**src/rtl/sync_fifo.sv**
```systemverilog
// Single-clock show-ahead FIFO with full/empty flags and simultaneous push/pop.
// DEPTH must be a power of two so the pointers wrap naturally.
module sync_fifo #(
  parameter int unsigned WIDTH = 8,
  parameter int unsigned DEPTH = 16
) (
  input  logic             clk,
  input  logic             reset,
  input  logic             push,
  input  logic [WIDTH-1:0] push_data,
  input  logic             pop,
  output logic [WIDTH-1:0] pop_data,
  output logic             empty,
  output logic             full
);

  localparam int unsigned AW = $clog2(DEPTH);

  logic [WIDTH-1:0] mem [DEPTH];
  logic [AW-1:0]    wr_ptr;
  logic [AW-1:0]    rd_ptr;
  logic [AW:0]      count;
  logic             do_push;
  logic             do_pop;

  assign empty    = (count == '0);
  assign full     = (count == (AW+1)'(DEPTH));
  assign do_pop   = pop && !empty;
  // A pop in the same cycle frees the slot a push into a full FIFO needs.
  assign do_push  = push && (!full || do_pop);
  assign pop_data = mem[rd_ptr];

  always_ff @(posedge clk) begin
    if (reset) begin
      wr_ptr <= '0;
      rd_ptr <= '0;
      count  <= '0;
    end else begin
      if (do_push) wr_ptr <= wr_ptr + 1'b1;
      if (do_pop)  rd_ptr <= rd_ptr + 1'b1;
      case ({do_push, do_pop})
        2'b10:   count <= count + 1'b1;
        2'b01:   count <= count - 1'b1;
        default: count <= count;
      endcase
    end
  end

  always_ff @(posedge clk) begin
    if (do_push) mem[wr_ptr] <= push_data;
  end

endmodule

```
**config.mk**
```make
export PLATFORM = ihp-sg13g2
export DESIGN_NAME = sync_fifo
export DESIGN_NICKNAME = d
export VERILOG_FILES = /design/src/rtl/sync_fifo.sv
export SDC_FILE = /design/constraint.sdc
export NUM_CORES = 1
export LEC_CHECK = 0
export ABC_AREA = 1
export BUFFER_PORTS_ARGS = -buffer_cell sg13g2_buf_2
export CORE_ASPECT_RATIO = 1.1
export CORE_MARGIN = 20
export CORE_UTILIZATION = 45
export DETAILED_ROUTE_END_ITERATION = 12
export PLACE_DENSITY = 0.61
export SETUP_SLACK_MARGIN = 0.02
export SYNTH_ARGS = -nofsm -noshare
export SYNTH_HDL_FRONTEND = slang
export SYNTH_SLANG_ARGS = --single-unit
```
**constraint.sdc**
```tcl
create_clock -name clk -period 3.3 [get_ports clk]
set_input_delay 0.165 -clock clk [delete_from_list [all_inputs] [get_ports clk]]
set_output_delay 0.165 -clock clk [all_outputs]
set_load 0.05 [all_outputs]
```
Yosys cells after proc, flatten, opt, wreduce, memory -nomap -nowiden

Memory sizes are Yosys's and may differ from the RTL's. A register that Yosys moved wholly into a read port is not among the register bits.
Index checks and enable logic that the tools add are counted.
W data, S select, Z words.

Equal/unequal tests: 3
Multiplexer cells: 5
Reductions and logical operators: 7
$add $sub $neg: 4

Operators by type and width:

| cell                  | number |
|---|---|
| $pmux W5 S2           | 1 |
| $add A4 B1 Y4 const B | 2 |
| $mux W4               | 2 |
| $add A5 B1 Y5 const B | 1 |
| $eq A5 B5 Y1 const B  | 1 |
| $logic_not A5 Y1      | 1 |
| $sub A5 B1 Y5 const B | 1 |
| $eq A2 B1 Y1 const B  | 1 |
| $eq A2 B2 Y1 const B  | 1 |
| $logic_and A1 B1 Y1   | 2 |
| $logic_not A1 Y1      | 2 |
| $mux W1               | 2 |
| $reduce_bool A2 Y1    | 1 |
| $logic_or A1 B1 Y1    | 1 |

Bits in writable memories: 128
Output and inout port bits: 10
Word-level logic and storage cells: 23
Bits in registers: 13
Memories: 1
Input bits: 12

Memories:

| name | words | width | rd ports | clocked after memory_dff | wr ports | RTL line | text |
|---|---|---|---|---|---|---|---|
| mem  | 16    | 8     | 1        | 1                        | 1        | 19       | `logic [WIDTH-1:0] mem [DEPTH];` |

Depth between registers and ports, before layout

Gate-level depths: netlist (run 1).

Word-level depth: 7
Depth in mapped cells: 12
Mapped depth without buffers: 12

Least setup slack after synthesis (run 1)

Ideal clock, no wire load.

Path type: register to output
Start: register (tool-made name)
End: output pop_data[1]
Cell stages (with the launch flop): 8
Data required time: 3135 ps
Path slack: 2054 ps
Path buffers: 2
Arrival time: 1081 ps
Path through: dfrbpq_1 > buf_1 > buf_1 > a21oi_1 > o21ai_1 > nand3_1 > and2_1 > a22oi_1

RTL lines:

| what          | RTL line | text |
|---|---|---|
| end, declared | 12       | `output logic [WIDTH-1:0] pop_data,` |

==> results of run 1 <==
-- cell usage after synthesis --
cell type        instances  share of area (%)
sg13g2_a21oi_1          63                4.5
sg13g2_o21ai_1         180                 13
sg13g2_nand2_1         154                8.8
sg13g2_buf_4             7               0.80
sg13g2_a21oi_2           1               0.11
sg13g2_dfrbpq_1        145                 56
sg13g2_inv_2             1              0.057
sg13g2_inv_1            79                3.4
sg13g2_a22oi_1           1              0.085
sg13g2_buf_1            34                1.9
sg13g2_nor2_2            6               0.51
sg13g2_and2_1            2               0.14
sg13g2_buf_2             9               0.64
sg13g2_nand2b_1         18                1.3
sg13g2_nor2b_1           3               0.21
sg13g2_nor3_1            7               0.50
sg13g2_nor2_1           13               0.74
sg13g2_nand4_1           2               0.17
sg13g2_and3_1            1               0.10
sg13g2_nor2b_2           2               0.20
sg13g2_nor3_2            3               0.38
sg13g2_buf_8             1               0.19
sg13g2_xnor2_1           2               0.23
sg13g2_tiehi             1              0.057
sg13g2_nand2_2          21                1.8
sg13g2_nand3_1          65                4.6
-- cell type report --
class                   instances  area share (%)
clock buffers                  49            9.54
clock inverters                15           0.518
multi-input cells             544            30.0
flip-flops and latches        145            45.1
repair buffers                105            5.36
tie cells                     145            6.68
inverters                      80            2.77
-- registers in the layout (all words and copies together) (netlist names), named ones only --
| name | flops |
|---|---|
| mem | 128 |
| count | 5 |
| rd_ptr | 4 |
| wr_ptr | 4 |
-- report_power, final --
group / internal, uW / switching (uW)
logic: 192 / 408
clock network: 1450 / 628
registers: 2610 / 64.2
total: 4250 / 1100
-- cells by family after synthesis --
group	after synthesis
compound gates	245
xor+xnor	2
other cells	1
flops	145
simple gates	297
buf+inv	131
-- per-stage QoR --
step | instances | cell area [um^2] | setup WS (ps)
3_3_place_gp | 1014 | 14100 | 1640
5_1_grt | 1083 | 15800 | 1040
6_report | 1083 | 15800 | 1230
3_5_place_dp | 1014 | 14100 | 1630
4_1_cts | 1083 | 15800 | 1230
2_1_floorplan | 965 | 13800 | 2050
-- tightest hold or removal path, stage by stage --
cell            delay [ps]
sg13g2_buf_2            60
sg13g2_inv_1            60
sg13g2_o21ai_1          70
-- how the worst max path moves through the flow --
stage / startpoint / to / cells past startpoint
final: register / pop_data[3] / 10
after CTS: register / pop_data[3] / 10
after floorplan: register / pop_data[1] / 7
after detailed placement: register / pop_data[3] / 10
after global placement: register / pop_data[3] / 10
after global routing: register / pop_data[3] / 10
-- what timing repair did --
| item | CTS | global route |
|---|---|---|
| hold endpoints to repair | 8 | 0 |
| hold buffers | 5 | 0 |
| setup buffers | 0 | 0 |
| gates resized for setup | 0 | 0 |
-- per-layer routing --
layer / vias up / part of all wire, %
Metal4: 0 / 3.7
Metal5: - / 0
Metal3: 120 / 44
Metal2: 2651 / 52
Metal1: 3191 / -
==> out/results.tsv, run 1 <==
stage	metric	value	unit
run_status	status	finished with violations	
run_status	failed_checks	fanout limit	
worst_setup_path	worstSetupStartpointType	register	
logic_synthesis	synth_seq_cells	145	
worst_setup_path	peak_fanout_along_the_critical_path	8	
power	static-leakage-power	0.788	uW
power	power.density	339	nW/um^2
timing	worst_pin_slew	334	ps
detailed_routing	avgRoutedWirePerCell	22.6	um
floorplan	area_enclosed_by_the_die_boundary	43400	um^2
worst_setup_path	cp_data_required_time	3130	ps
clock_tree	cts_buffer_depth	3	
layout	multiInputGateArea	4740	um^2
worst_setup_path	r2r_end	mem[1][3]	
timing	timing.final.max_slew_violations	0	
timing	drv_fanout	1	
timing	fin_setup_tns	0	ps
detailed_routing	finalWirelength	24.4	mm
hold_path	min_path_cells	3	
timing	final_period_minus_worst_setup_slack	2070	ps
clock_tree	cts.clk_slew.worst_paths	30	ps
logic_synthesis	synthXorXnorAreaFrac	0.228	%
worst_setup_path	critical-path-slowest-cell	sg13g2_dfrbpq_1	
global_route	grt.metal2_usage	18.9	%
global_route	grt_start_max_net_pins	17	
layout	layout_common_cells	sg13g2_o21ai_1, sg13g2_nand2_1, sg13g2_dfrbpq_1, sg13g2_tiehi, sg13g2_inv_1	
timing	grt_setup_unrepaired	no	
detailed_routing	detailroute.wirelength.metal4	906	um
detailed_routing	detailedRoute.firstPassIterationCount	4	
detailed_routing	antenna_violating_nets_post_route	0	
global_route	grt_pass1_wl	38.2	mm
place	buffer_ports.inserted	21	
clock_tree	clk-insertion-delay-late	380	ps
logic_synthesis	synth_simple_gate_area_share	19.4	%
logic_synthesis	sequential_cell_area_fraction_in_the_yosys_report	55.8	%
layout	antennaDiodeCount	0	
layout	n_fill_cell	1543	
logic_synthesis	multiplexer_area_fraction_after_synthesis	0	%
worst_setup_path	worst-path-buf-inv	5	
global_route	grt_antenna_before_repair	0	
worst_setup_path	cp_slowest_stage_delay	240	ps
worst_setup_path	ff2ff_path_depth	10	
detailed_routing	wl_metal2	12.7	mm
detailed_routing	route.vias.total	5962	
clock_tree	sinks_on_the_clock_net	145	
floorplan	initial_utilization	46.8	%
worst_setup_path	cp-end-kind	primary output	
worst_setup_path	critical_path.reg2reg.startpoint	count[0]	
place	routabilityCongestion	0.476	
layout	nets	1082	
worst_setup_path	crit_family	buffers and inverters	
hold_path	critical_hold_path_startpoint	push_data[3]	
logic_synthesis	synth.cell_area	12700	um^2
floorplan	placementRows	45	
logic_synthesis	main_combinational_cell_family_by_area_after_synthesis	simple AND/OR/NAND/NOR gates	
logic_synthesis	syn-instance-count	821	
floorplan	die_w	200	um
power	irDropWorstVdd	17.9	mV
timing	min_period_over_period	62.6	%
hold_path	timing.hold.worst.class	input pin to register	
global_route	use_metal4	0.359	%
timing	finalClockSkew	9.14	ps
global_route	use_metal3	12.5	%
clock_tree	htree_levels	5	
floorplan	design.core.area	27200	um^2
worst_setup_path	crit_chain	buf_1 -> buf_1 -> buf_1 -> buf_1 -> a21oi_1 -> o21ai_1 -> nand3_1 -> nand3_1 -> nand2_1 -> buf_2	
layout	final_common_cell	sg13g2_o21ai_1	
global_route	global_route.usage.total	7.78	%
layout	share_of_layout_cells_above_drive_strength_1	9.60	%
layout	layout.core_utilization	58.0	%
timing	max-slew-margin-rel	86.7	%
global_route	first_global_vias	5854	
timing	fin_hold_ws	21.8	ps
clock_tree	cts_made_buffers	49	
detailed_routing	metal3RoutedLength	10.8	mm
logic_synthesis	post_synth.cell_area_avg	15.5	um^2
hold_path	hold-path-endpoint	mem[0][3]	
detailed_routing	initialDrtViolationCount	290	
layout	seq_area	7100	um^2
timing	setup_viol_count_final	0	
worst_setup_path	rrSetupSlack	1800	ps
run	timing.max_cap.violations	0	
detailed_routing	drcViolationCount	0	
logic_synthesis	yosysUniqueCellTypes	26	
floorplan	vertical_die_dimension	216	um
layout	layout-area-overhead-vs-synth	23.7	%
floorplan	tap-cell-count	0	
detailed_routing	average_via_count_per_standard_cell	5.51	
timing	final-hold-violation-count	0	
worst_setup_path	setup.worst_path.class	register to primary output	
clock_tree	cts.root.buffer_cell	sg13g2_buf_8	
power	power	5350	uW
global_route	busiest_layer	Metal2	
logic_synthesis	synth_compound_gate_area_share	17.5	%
timing	max_freq	484	MHz
floorplan	pin_count	22	
clock_tree	cts_tree	built	
place	place_hpwl	18.4	mm
logic_synthesis	count_of_warnings_emitted_by_yosys	1	
worst_setup_path	crit_arrival	1900	ps
worst_setup_path	critical-path-top-cell-by-count	sg13g2_buf_1	
global_route	gr_ovfl_total	0	
(Power assumes the default switching activity.)
==> run 2, diff against run 1 <==
==> constraint.sdc (replaced) <==
create_clock -name clk -period 2 [get_ports clk]
set_input_delay 0.1 -clock clk [delete_from_list [all_inputs] [get_ports clk]]
set_output_delay 0.1 -clock clk [all_outputs]
set_load 0.05 [all_outputs]
==> out/results.tsv, run 2 (same netlist as run 1, synthesis figures left out) <==
stage	metric	value	unit	change
run_status	status	finished with violations		
run_status	failed_checks	fanout limit		
layout	layout_common_cells	sg13g2_o21ai_1, sg13g2_nand2_1, sg13g2_dfrbpq_1, sg13g2_tiehi, sg13g2_inv_1		
hold_path	critical_hold_path_startpoint	push_data[2]		
timing	drv_fanout	1		unchanged
place	placement.cell_area	14100	um^2	+0.13%
floorplan	die_w	200	um	unchanged
worst_setup_path	cp_data_required_time	1900	ps	-1230 ps
layout	layout-area-overhead-vs-synth	24.0	%	
floorplan	design.core.area	27200	um^2	unchanged
worst_setup_path	peak_fanout_along_the_critical_path	8		unchanged
run	timing.max_cap.violations	0		unchanged
layout	nets	1085		+0.28%
worst_setup_path	cp-end-kind	primary output		
power	static-leakage-power	0.785	uW	-0.35%
power	clock_power_share	38.9	%	about the same
clock_tree	cts_made_buffers	49		unchanged
layout	multiInputGateArea	4740	um^2	unchanged
global_route	grt_antenna_before_repair	0		unchanged
detailed_routing	route.vias.total	5980		+0.30%
power	switching_fraction_of_total_power	20.8	%	+0.21 points
worst_setup_path	critical_path.reg2reg.startpoint	count[0]		
layout	share_of_layout_cells_above_drive_strength_1	9.94	%	+0.34 points
timing	final_period_minus_worst_setup_slack	1800	ps	
layout	postLayoutCellArea	15800	um^2	+0.24%
floorplan	area_enclosed_by_the_die_boundary	43400	um^2	unchanged
place	dp.cells	1016		+0.20%
global_route	first_global_vias	6014		+2.7%
hold_path	timing.hold.worst.class	input pin to register		
timing	fin_setup_tns	0	ps	unchanged
timing	finalClockSkew	4.12	ps	-5.02 ps
timing	timing.final.max_slew_violations	0		unchanged
layout	seq_area	7100	um^2	unchanged
timing	min_period_over_period	89.9	%	
worst_setup_path	setup.worst_path.class	register to primary output		
worst_setup_path	crit_arrival	1700	ps	-200 ps
clock_tree	clk-insertion-delay-late	370	ps	about the same
clock_tree	cts.clk_slew.worst_paths	30	ps	about the same
worst_setup_path	worstSetupStartpointType	register		
layout	n_fill_cell	1543		unchanged
timing	final-hold-violation-count	0		unchanged
clock_tree	cts_buffer_depth	3		unchanged
floorplan	tap-cell-count	0		unchanged
place	routabilityCongestion	0.475		about the same
floorplan	vertical_die_dimension	216	um	unchanged
detailed_routing	drcViolationCount	0		unchanged
detailed_routing	detailedRoute.firstPassIterationCount	4		unchanged
layout	flip_flop_count_of_the_largest_register_all_copies_and_words_added	128		unchanged
floorplan	pin_count	22		unchanged
power	power.density	560	nW/um^2	+65%
timing	fin_hold_ws	25.8	ps	+4.00 ps
timing	max_freq	556	MHz	
layout	final_common_cell	sg13g2_o21ai_1		
detailed_routing	avgRoutedWirePerCell	23.4	um	+3.8%
global_route	global_route.usage.total	8.10	%	+0.32 points
floorplan	placementRows	45		unchanged
global_route	gr_ovfl_total	0		unchanged
power	comb_power_share	11.1	%	about the same
clock_tree	cts.root.buffer_cell	sg13g2_buf_8		
power	power.internal	7010	uW	+65%
place	place_hpwl	19.2	mm	+4.2%
detailed_routing	average_via_count_per_standard_cell	5.51		about the same
timing	setup_viol_count_final	0		unchanged
timing	grt_setup_unrepaired	no		
power	irDropWorstVdd	9.34	mV	-48%
place	buffer_ports.inserted	21		unchanged
layout	antennaDiodeCount	0		unchanged
clock_tree	cts_tree	built		
layout	biggestRegsByFlops	mem x128, count x5		
power	power.sequential.fraction	50.0	%	about the same
global_route	grt_pass1_wl	39.7	mm	+4.0%
detailed_routing	initialDrtViolationCount	294		+1.4%
timing	max-slew-margin-rel	86.1	%	-0.61 points
detailed_routing	antenna_violating_nets_post_route	0		unchanged
timing	worst_pin_slew	349	ps	+15.2 ps
floorplan	initial_utilization	46.8	%	unchanged
power	netSwitchingPower	1840	uW	+67%
layout	max_flop_register	mem		
clock_tree	htree_levels	5		unchanged
global_route	grt_start_max_net_pins	17		unchanged
detailed_routing	finalWirelength	25.5	mm	+4.1%
clock_tree	sinks_on_the_clock_net	145		unchanged
layout	finalNonFillerCells	1086		+0.28%
==> run 2: cell types whose count changed in the layout (fill, tap and decap cells not counted) <==
cell / previous run / this run
sg13g2_inv_1: 94 / 92
sg13g2_buf_2: 21 / 23
sg13g2_inv_2: 1 / 3
sg13g2_dlygate4sd3_1: 5 / 6
==> run 2: worst paths after layout <==
kind	end	cells after the start	slack, ps
hold / removal	mem[3][2]	3	30
setup reg to reg	mem[11][4]	10	510
setup / recovery	pop_data[0]	9	200
hold reg to reg	mem[8][5]	2	290
==> run 2: area by class of cell <==
type	count	area share, %
sequential	145	45.0
multi-input combinational	544	30.0
clock buffer	49	9.52
tie	145	6.66
timing repair buffer	108	5.57
inverter	80	2.79
clock inverter	15	0.517
==> run 2: power groups by stage <==
stage               registers, uW  clock network [uW]  logic [uW]
global route                 4450                3630        1110
CTS                          4430                3470         986
detailed placement           4460                   0         975
global placement             4460                   0         966
floorplan                    4400                   0         723
finish                       4430                3440         982
==> run 2: worst max-delay path, cell delays in order (launching register included) <==
cell and delay, ps:
sg13g2_dfrbpq_1 230, sg13g2_buf_1 160, sg13g2_buf_1 170, sg13g2_buf_1 200, sg13g2_a21oi_1 100, sg13g2_o21ai_1 50, sg13g2_nand3_1 110, sg13g2_nand3_1 70
sg13g2_nand2_1 80, sg13g2_buf_2 150
==> run 2: what timing repair did <==
item,CTS,global route
setup buffers,0,0
hold buffers,6,0
hold endpoints to repair,12,0
endpoints found under the setup margin,0,3
resized for setup,0,2
==> run 2: layer usage <==
| layer | GRT usage [%] | vias to the layer above | share of wire (%) | routed length [um] |
|---|---|---|---|---|
| Metal1 | - | 3191 | - | - |
| Metal4 | 0.438 | 2 | 4.4 | 1130 |
| Metal2 | 20.0 | 2686 | 52 | 13300 |
| Metal5 | 0 | - | 0 | 0 |
| Metal3 | 12.7 | 101 | 43 | 11100 |
==> run 2: per-stage QoR <==
| stage | utilization [%] | total power [uW] | worst slack, ps |
|---|---|---|---|
| final | 58.1 | 8850 | 203 |
| after global routing | 58.1 | 9190 | 21.0 |
| after CTS | 58.1 | 8890 | 137 |
| after detailed placement | 51.9 | 5440 | 515 |
| after global placement | 51.9 | 5420 | 530 |
| after floorplan | - | 5120 | 819 |
==> run 3, diff against run 2 <==
--- a/config.mk
+++ b/config.mk
@@ -5,7 +5,7 @@
 export SDC_FILE = /design/constraint.sdc
 export NUM_CORES = 1
 export LEC_CHECK = 0
-export ABC_AREA = 1
+export ABC_AREA = 0
 export BUFFER_PORTS_ARGS = -buffer_cell sg13g2_buf_2
 export CORE_ASPECT_RATIO = 1.1
 export CORE_MARGIN = 20
==> out/results.tsv, run 3 <==
stage	metric	value	unit	change
run_status	status	finished with violations		
run_status	failed_checks	fanout limit		
layout	antennaDiodeCount	0		unchanged
detailed_routing	average_via_count_per_standard_cell	5.83		+5.8%
global_route	grt_antenna_before_repair	0		unchanged
floorplan	vertical_die_dimension	216	um	-0.37%
logic_synthesis	synth.cell_area	12600	um^2	-0.90%
layout	layout_common_cells	sg13g2_dfrbpq_1, sg13g2_tiehi, sg13g2_mux2_1		
detailed_routing	initialDrtViolationCount	144		-51%
place	buffer_ports.inserted	21		unchanged
logic_synthesis	sequential_cell_area_fraction_in_the_yosys_report	56.3	%	+0.51 points
floorplan	design.core.area	27100	um^2	-0.30%
global_route	grt_start_max_net_pins	17		unchanged
logic_synthesis	post_synth.cell_area_avg	27.1	um^2	+75%
logic_synthesis	synth_simple_gate_area_share	5.06	%	-14 points
floorplan	area_enclosed_by_the_die_boundary	43100	um^2	-0.73%
timing	setup_viol_count_final	0		unchanged
clock_tree	sinks_on_the_clock_net	145		unchanged
logic_synthesis	synthXorXnorAreaFrac	1.15	%	+0.92 points
timing	drv_fanout	1		unchanged
clock_tree	cts_tree	built		
global_route	first_global_vias	4350		-28%
timing	fin_hold_ws	53.1	ps	+27.3 ps
detailed_routing	drcViolationCount	0		unchanged
logic_synthesis	main_combinational_cell_family_by_area_after_synthesis	multiplexers		
global_route	global_route.usage.total	6.71	%	-1.4 points
clock_tree	cts_buffer_depth	3		unchanged
worst_setup_path	cp-end-kind	primary output		
timing	finalClockSkew	3.68	ps	-0.436 ps
timing	final_period_minus_worst_setup_slack	1820	ps	+22.1 ps
logic_synthesis	synth_top_area_cell	sg13g2_dfrbpq_1		
logic_synthesis	synth_compound_gate_area_share	0.948	%	-17 points
worst_setup_path	crit_chain	buf_1 -> mux4_1 -> mux4_1 -> buf_2		
floorplan	tap-cell-count	0		unchanged
logic_synthesis	syn-instance-count	465		-43%
detailed_routing	avgRoutedWirePerCell	30.6	um	+31%
place	routabilityCongestion	0.476		+0.11%
layout	layout-area-overhead-vs-synth	20.2	%	
worst_setup_path	setup.worst_path.class	register to primary output		
timing	timing.final.max_slew_violations	0		unchanged
detailed_routing	route.vias.total	3969		-34%
worst_setup_path	peak_fanout_along_the_critical_path	8		unchanged
power	power	9220	uW	+4.1%
layout	share_of_layout_cells_above_drive_strength_1	13.1	%	+3.1 points
worst_setup_path	cp_slowest_stage_delay	340	ps	+110 ps
logic_synthesis	yosysMostFrequentCell	sg13g2_dfrbpq_1		
place	dp.cells	608		-40%
hold_path	timing.hold.worst.class	input pin to register		
logic_synthesis	synth_flop_cell	sg13g2_dfrbpq_1		
logic_synthesis	synthDominantCellAreaShare	56.3	%	+0.51 points
layout	nets	680		-37%
timing	fin_setup_tns	0	ps	unchanged
logic_synthesis	multiplexer_area_fraction_after_synthesis	30.7	%	+31 points
logic_synthesis	yosysUniqueCellTypes	32		+23%
global_route	gr_ovfl_total	0		unchanged
timing	grt_setup_unrepaired	no		
worst_setup_path	cp_data_required_time	1900	ps	about the same
worst_setup_path	worstSetupStartpointType	register		
worst_setup_path	crit_arrival	1720	ps	+20 ps
floorplan	die_w	200	um	-0.36%
worst_setup_path	critical-path-slowest-cell	sg13g2_buf_1		
detailed_routing	finalWirelength	20.8	mm	-18%
timing	max_freq	550	MHz	-1.2%
timing	max-slew-margin-rel	75.4	%	-11 points
layout	layout.core_utilization	56.0	%	-2.1 points
floorplan	placementRows	45		unchanged
power	power.density	608	nW/um^2	+8.4%
logic_synthesis	synthTopCellsByArea	sg13g2_dfrbpq_1, sg13g2_mux2_1, sg13g2_mux4_1, sg13g2_buf_8, sg13g2_buf_1		
layout	n_fill_cell	1344		-13%
clock_tree	cts.clk_slew.worst_paths	30	ps	about the same
run	timing.max_cap.violations	0		unchanged
clock_tree	htree_levels	5		unchanged
logic_synthesis	synth_seq_cells	145		unchanged
clock_tree	cts_made_buffers	49		unchanged
worst_setup_path	critical-path-top-cell-by-count	sg13g2_mux4_1		
detailed_routing	antenna_violating_nets_post_route	0		unchanged
layout	biggestRegsByFlops	mem x128, count x5		
timing	worst_pin_slew	617	ps	+268 ps
clock_tree	cts.repair.resized	0		unchanged
power	static-leakage-power	0.858	uW	+9.3%
floorplan	initial_utilization	46.6	%	-0.28 points
detailed_routing	detailedRoute.firstPassIterationCount	4		unchanged
timing	final-hold-violation-count	0		unchanged
logic_synthesis	count_of_warnings_emitted_by_yosys	1		unchanged
timing	min_period_over_period	91.0	%	+1.1 points
logic_synthesis	synth_common_cells	sg13g2_dfrbpq_1, sg13g2_mux2_1, sg13g2_mux4_1		
floorplan	pin_count	22		unchanged
layout	flip_flop_count_of_the_largest_register_all_copies_and_words_added	128		unchanged
layout	finalNonFillerCells	681		-37%
place	place_hpwl	14.5	mm	-25%
global_route	grt_pass1_wl	31.5	mm	-21%
layout	max_flop_register	mem		
clock_tree	cts.root.buffer_cell	sg13g2_buf_8		
clock_tree	clk-insertion-delay-late	370	ps	about the same
power	irDropWorstVdd	3.82	mV	-59%
==> run 3: cell count changes after synthesis, moves of 58 or more <==
cell / change
sg13g2_o21ai_1: -176
sg13g2_nand3_1: -58
sg13g2_nand2_1: -136
sg13g2_a21oi_1: -59
sg13g2_inv_1: -76
sg13g2_mux2_1: +121
==> run 3: power by group <==
part	internal, uW	total, uW	switching (uW)
clock	2390	3450	1050
sequential	4350	4510	155
combinational	657	1260	605
==> run 3: cell families after synthesis <==
logic type,Yosys count
AO/OA/AOI/OAI,12
XOR/XNOR,10
buffers and inverters,58
flip-flops,145
multiplexers,169
other,1
AND/OR/NAND/NOR,70
==> run 3: layer usage <==
metal / GRT usage [%] / wire length, um / vias up
Metal5: 0 / 0 / -
Metal4: 0.104 / 204 / 0
Metal3: 10.7 / 9280 / 29
Metal2: 16.7 / 11300 / 1839
Metal1: - / - / 2101
==> run 3: final timing paths <==
check	from	slack, ps	endpoint	depth (start not counted)
setup / recovery	register	180	pop_data[2]	4
hold / removal	pop	50	rd_ptr[1]	4
setup reg to reg	count[2]	340	mem[14][1]	5
hold reg to reg	mem[12][6]	320	mem[12][6]	1
==> run 3: cell type report <==
class	count	area, um^2	share of cell area, %
inverters	3	16.3	0.108
repair buffers	63	630	4.15
tie cells	145	1050	6.94
clock buffers	49	1500	9.92
flip-flops and latches	145	7100	46.8
multi-input cells	261	4780	31.5
clock inverters	15	81.6	0.538
==> run 3: through the flow <==
step	instance area [um^2]	worst slack, ps
floorplan	13700	775
global placement	13400	389
detailed placement	13400	288
CTS	15200	148
global route	15200	72.3
finish	15200	181
==> run 3: what timing repair did <==
action                    4_1_cts  5_1_grt
hold buffers                    9        0
hold endpoints to repair       27        0
setup buffers                   0        0
==> run 3: critical path, delay by kind of cell, from the launching register on <==
kind	cells	cell delay, ps
buffers and inverters	2	490
multiplexers	2	530
flip-flops	1	330
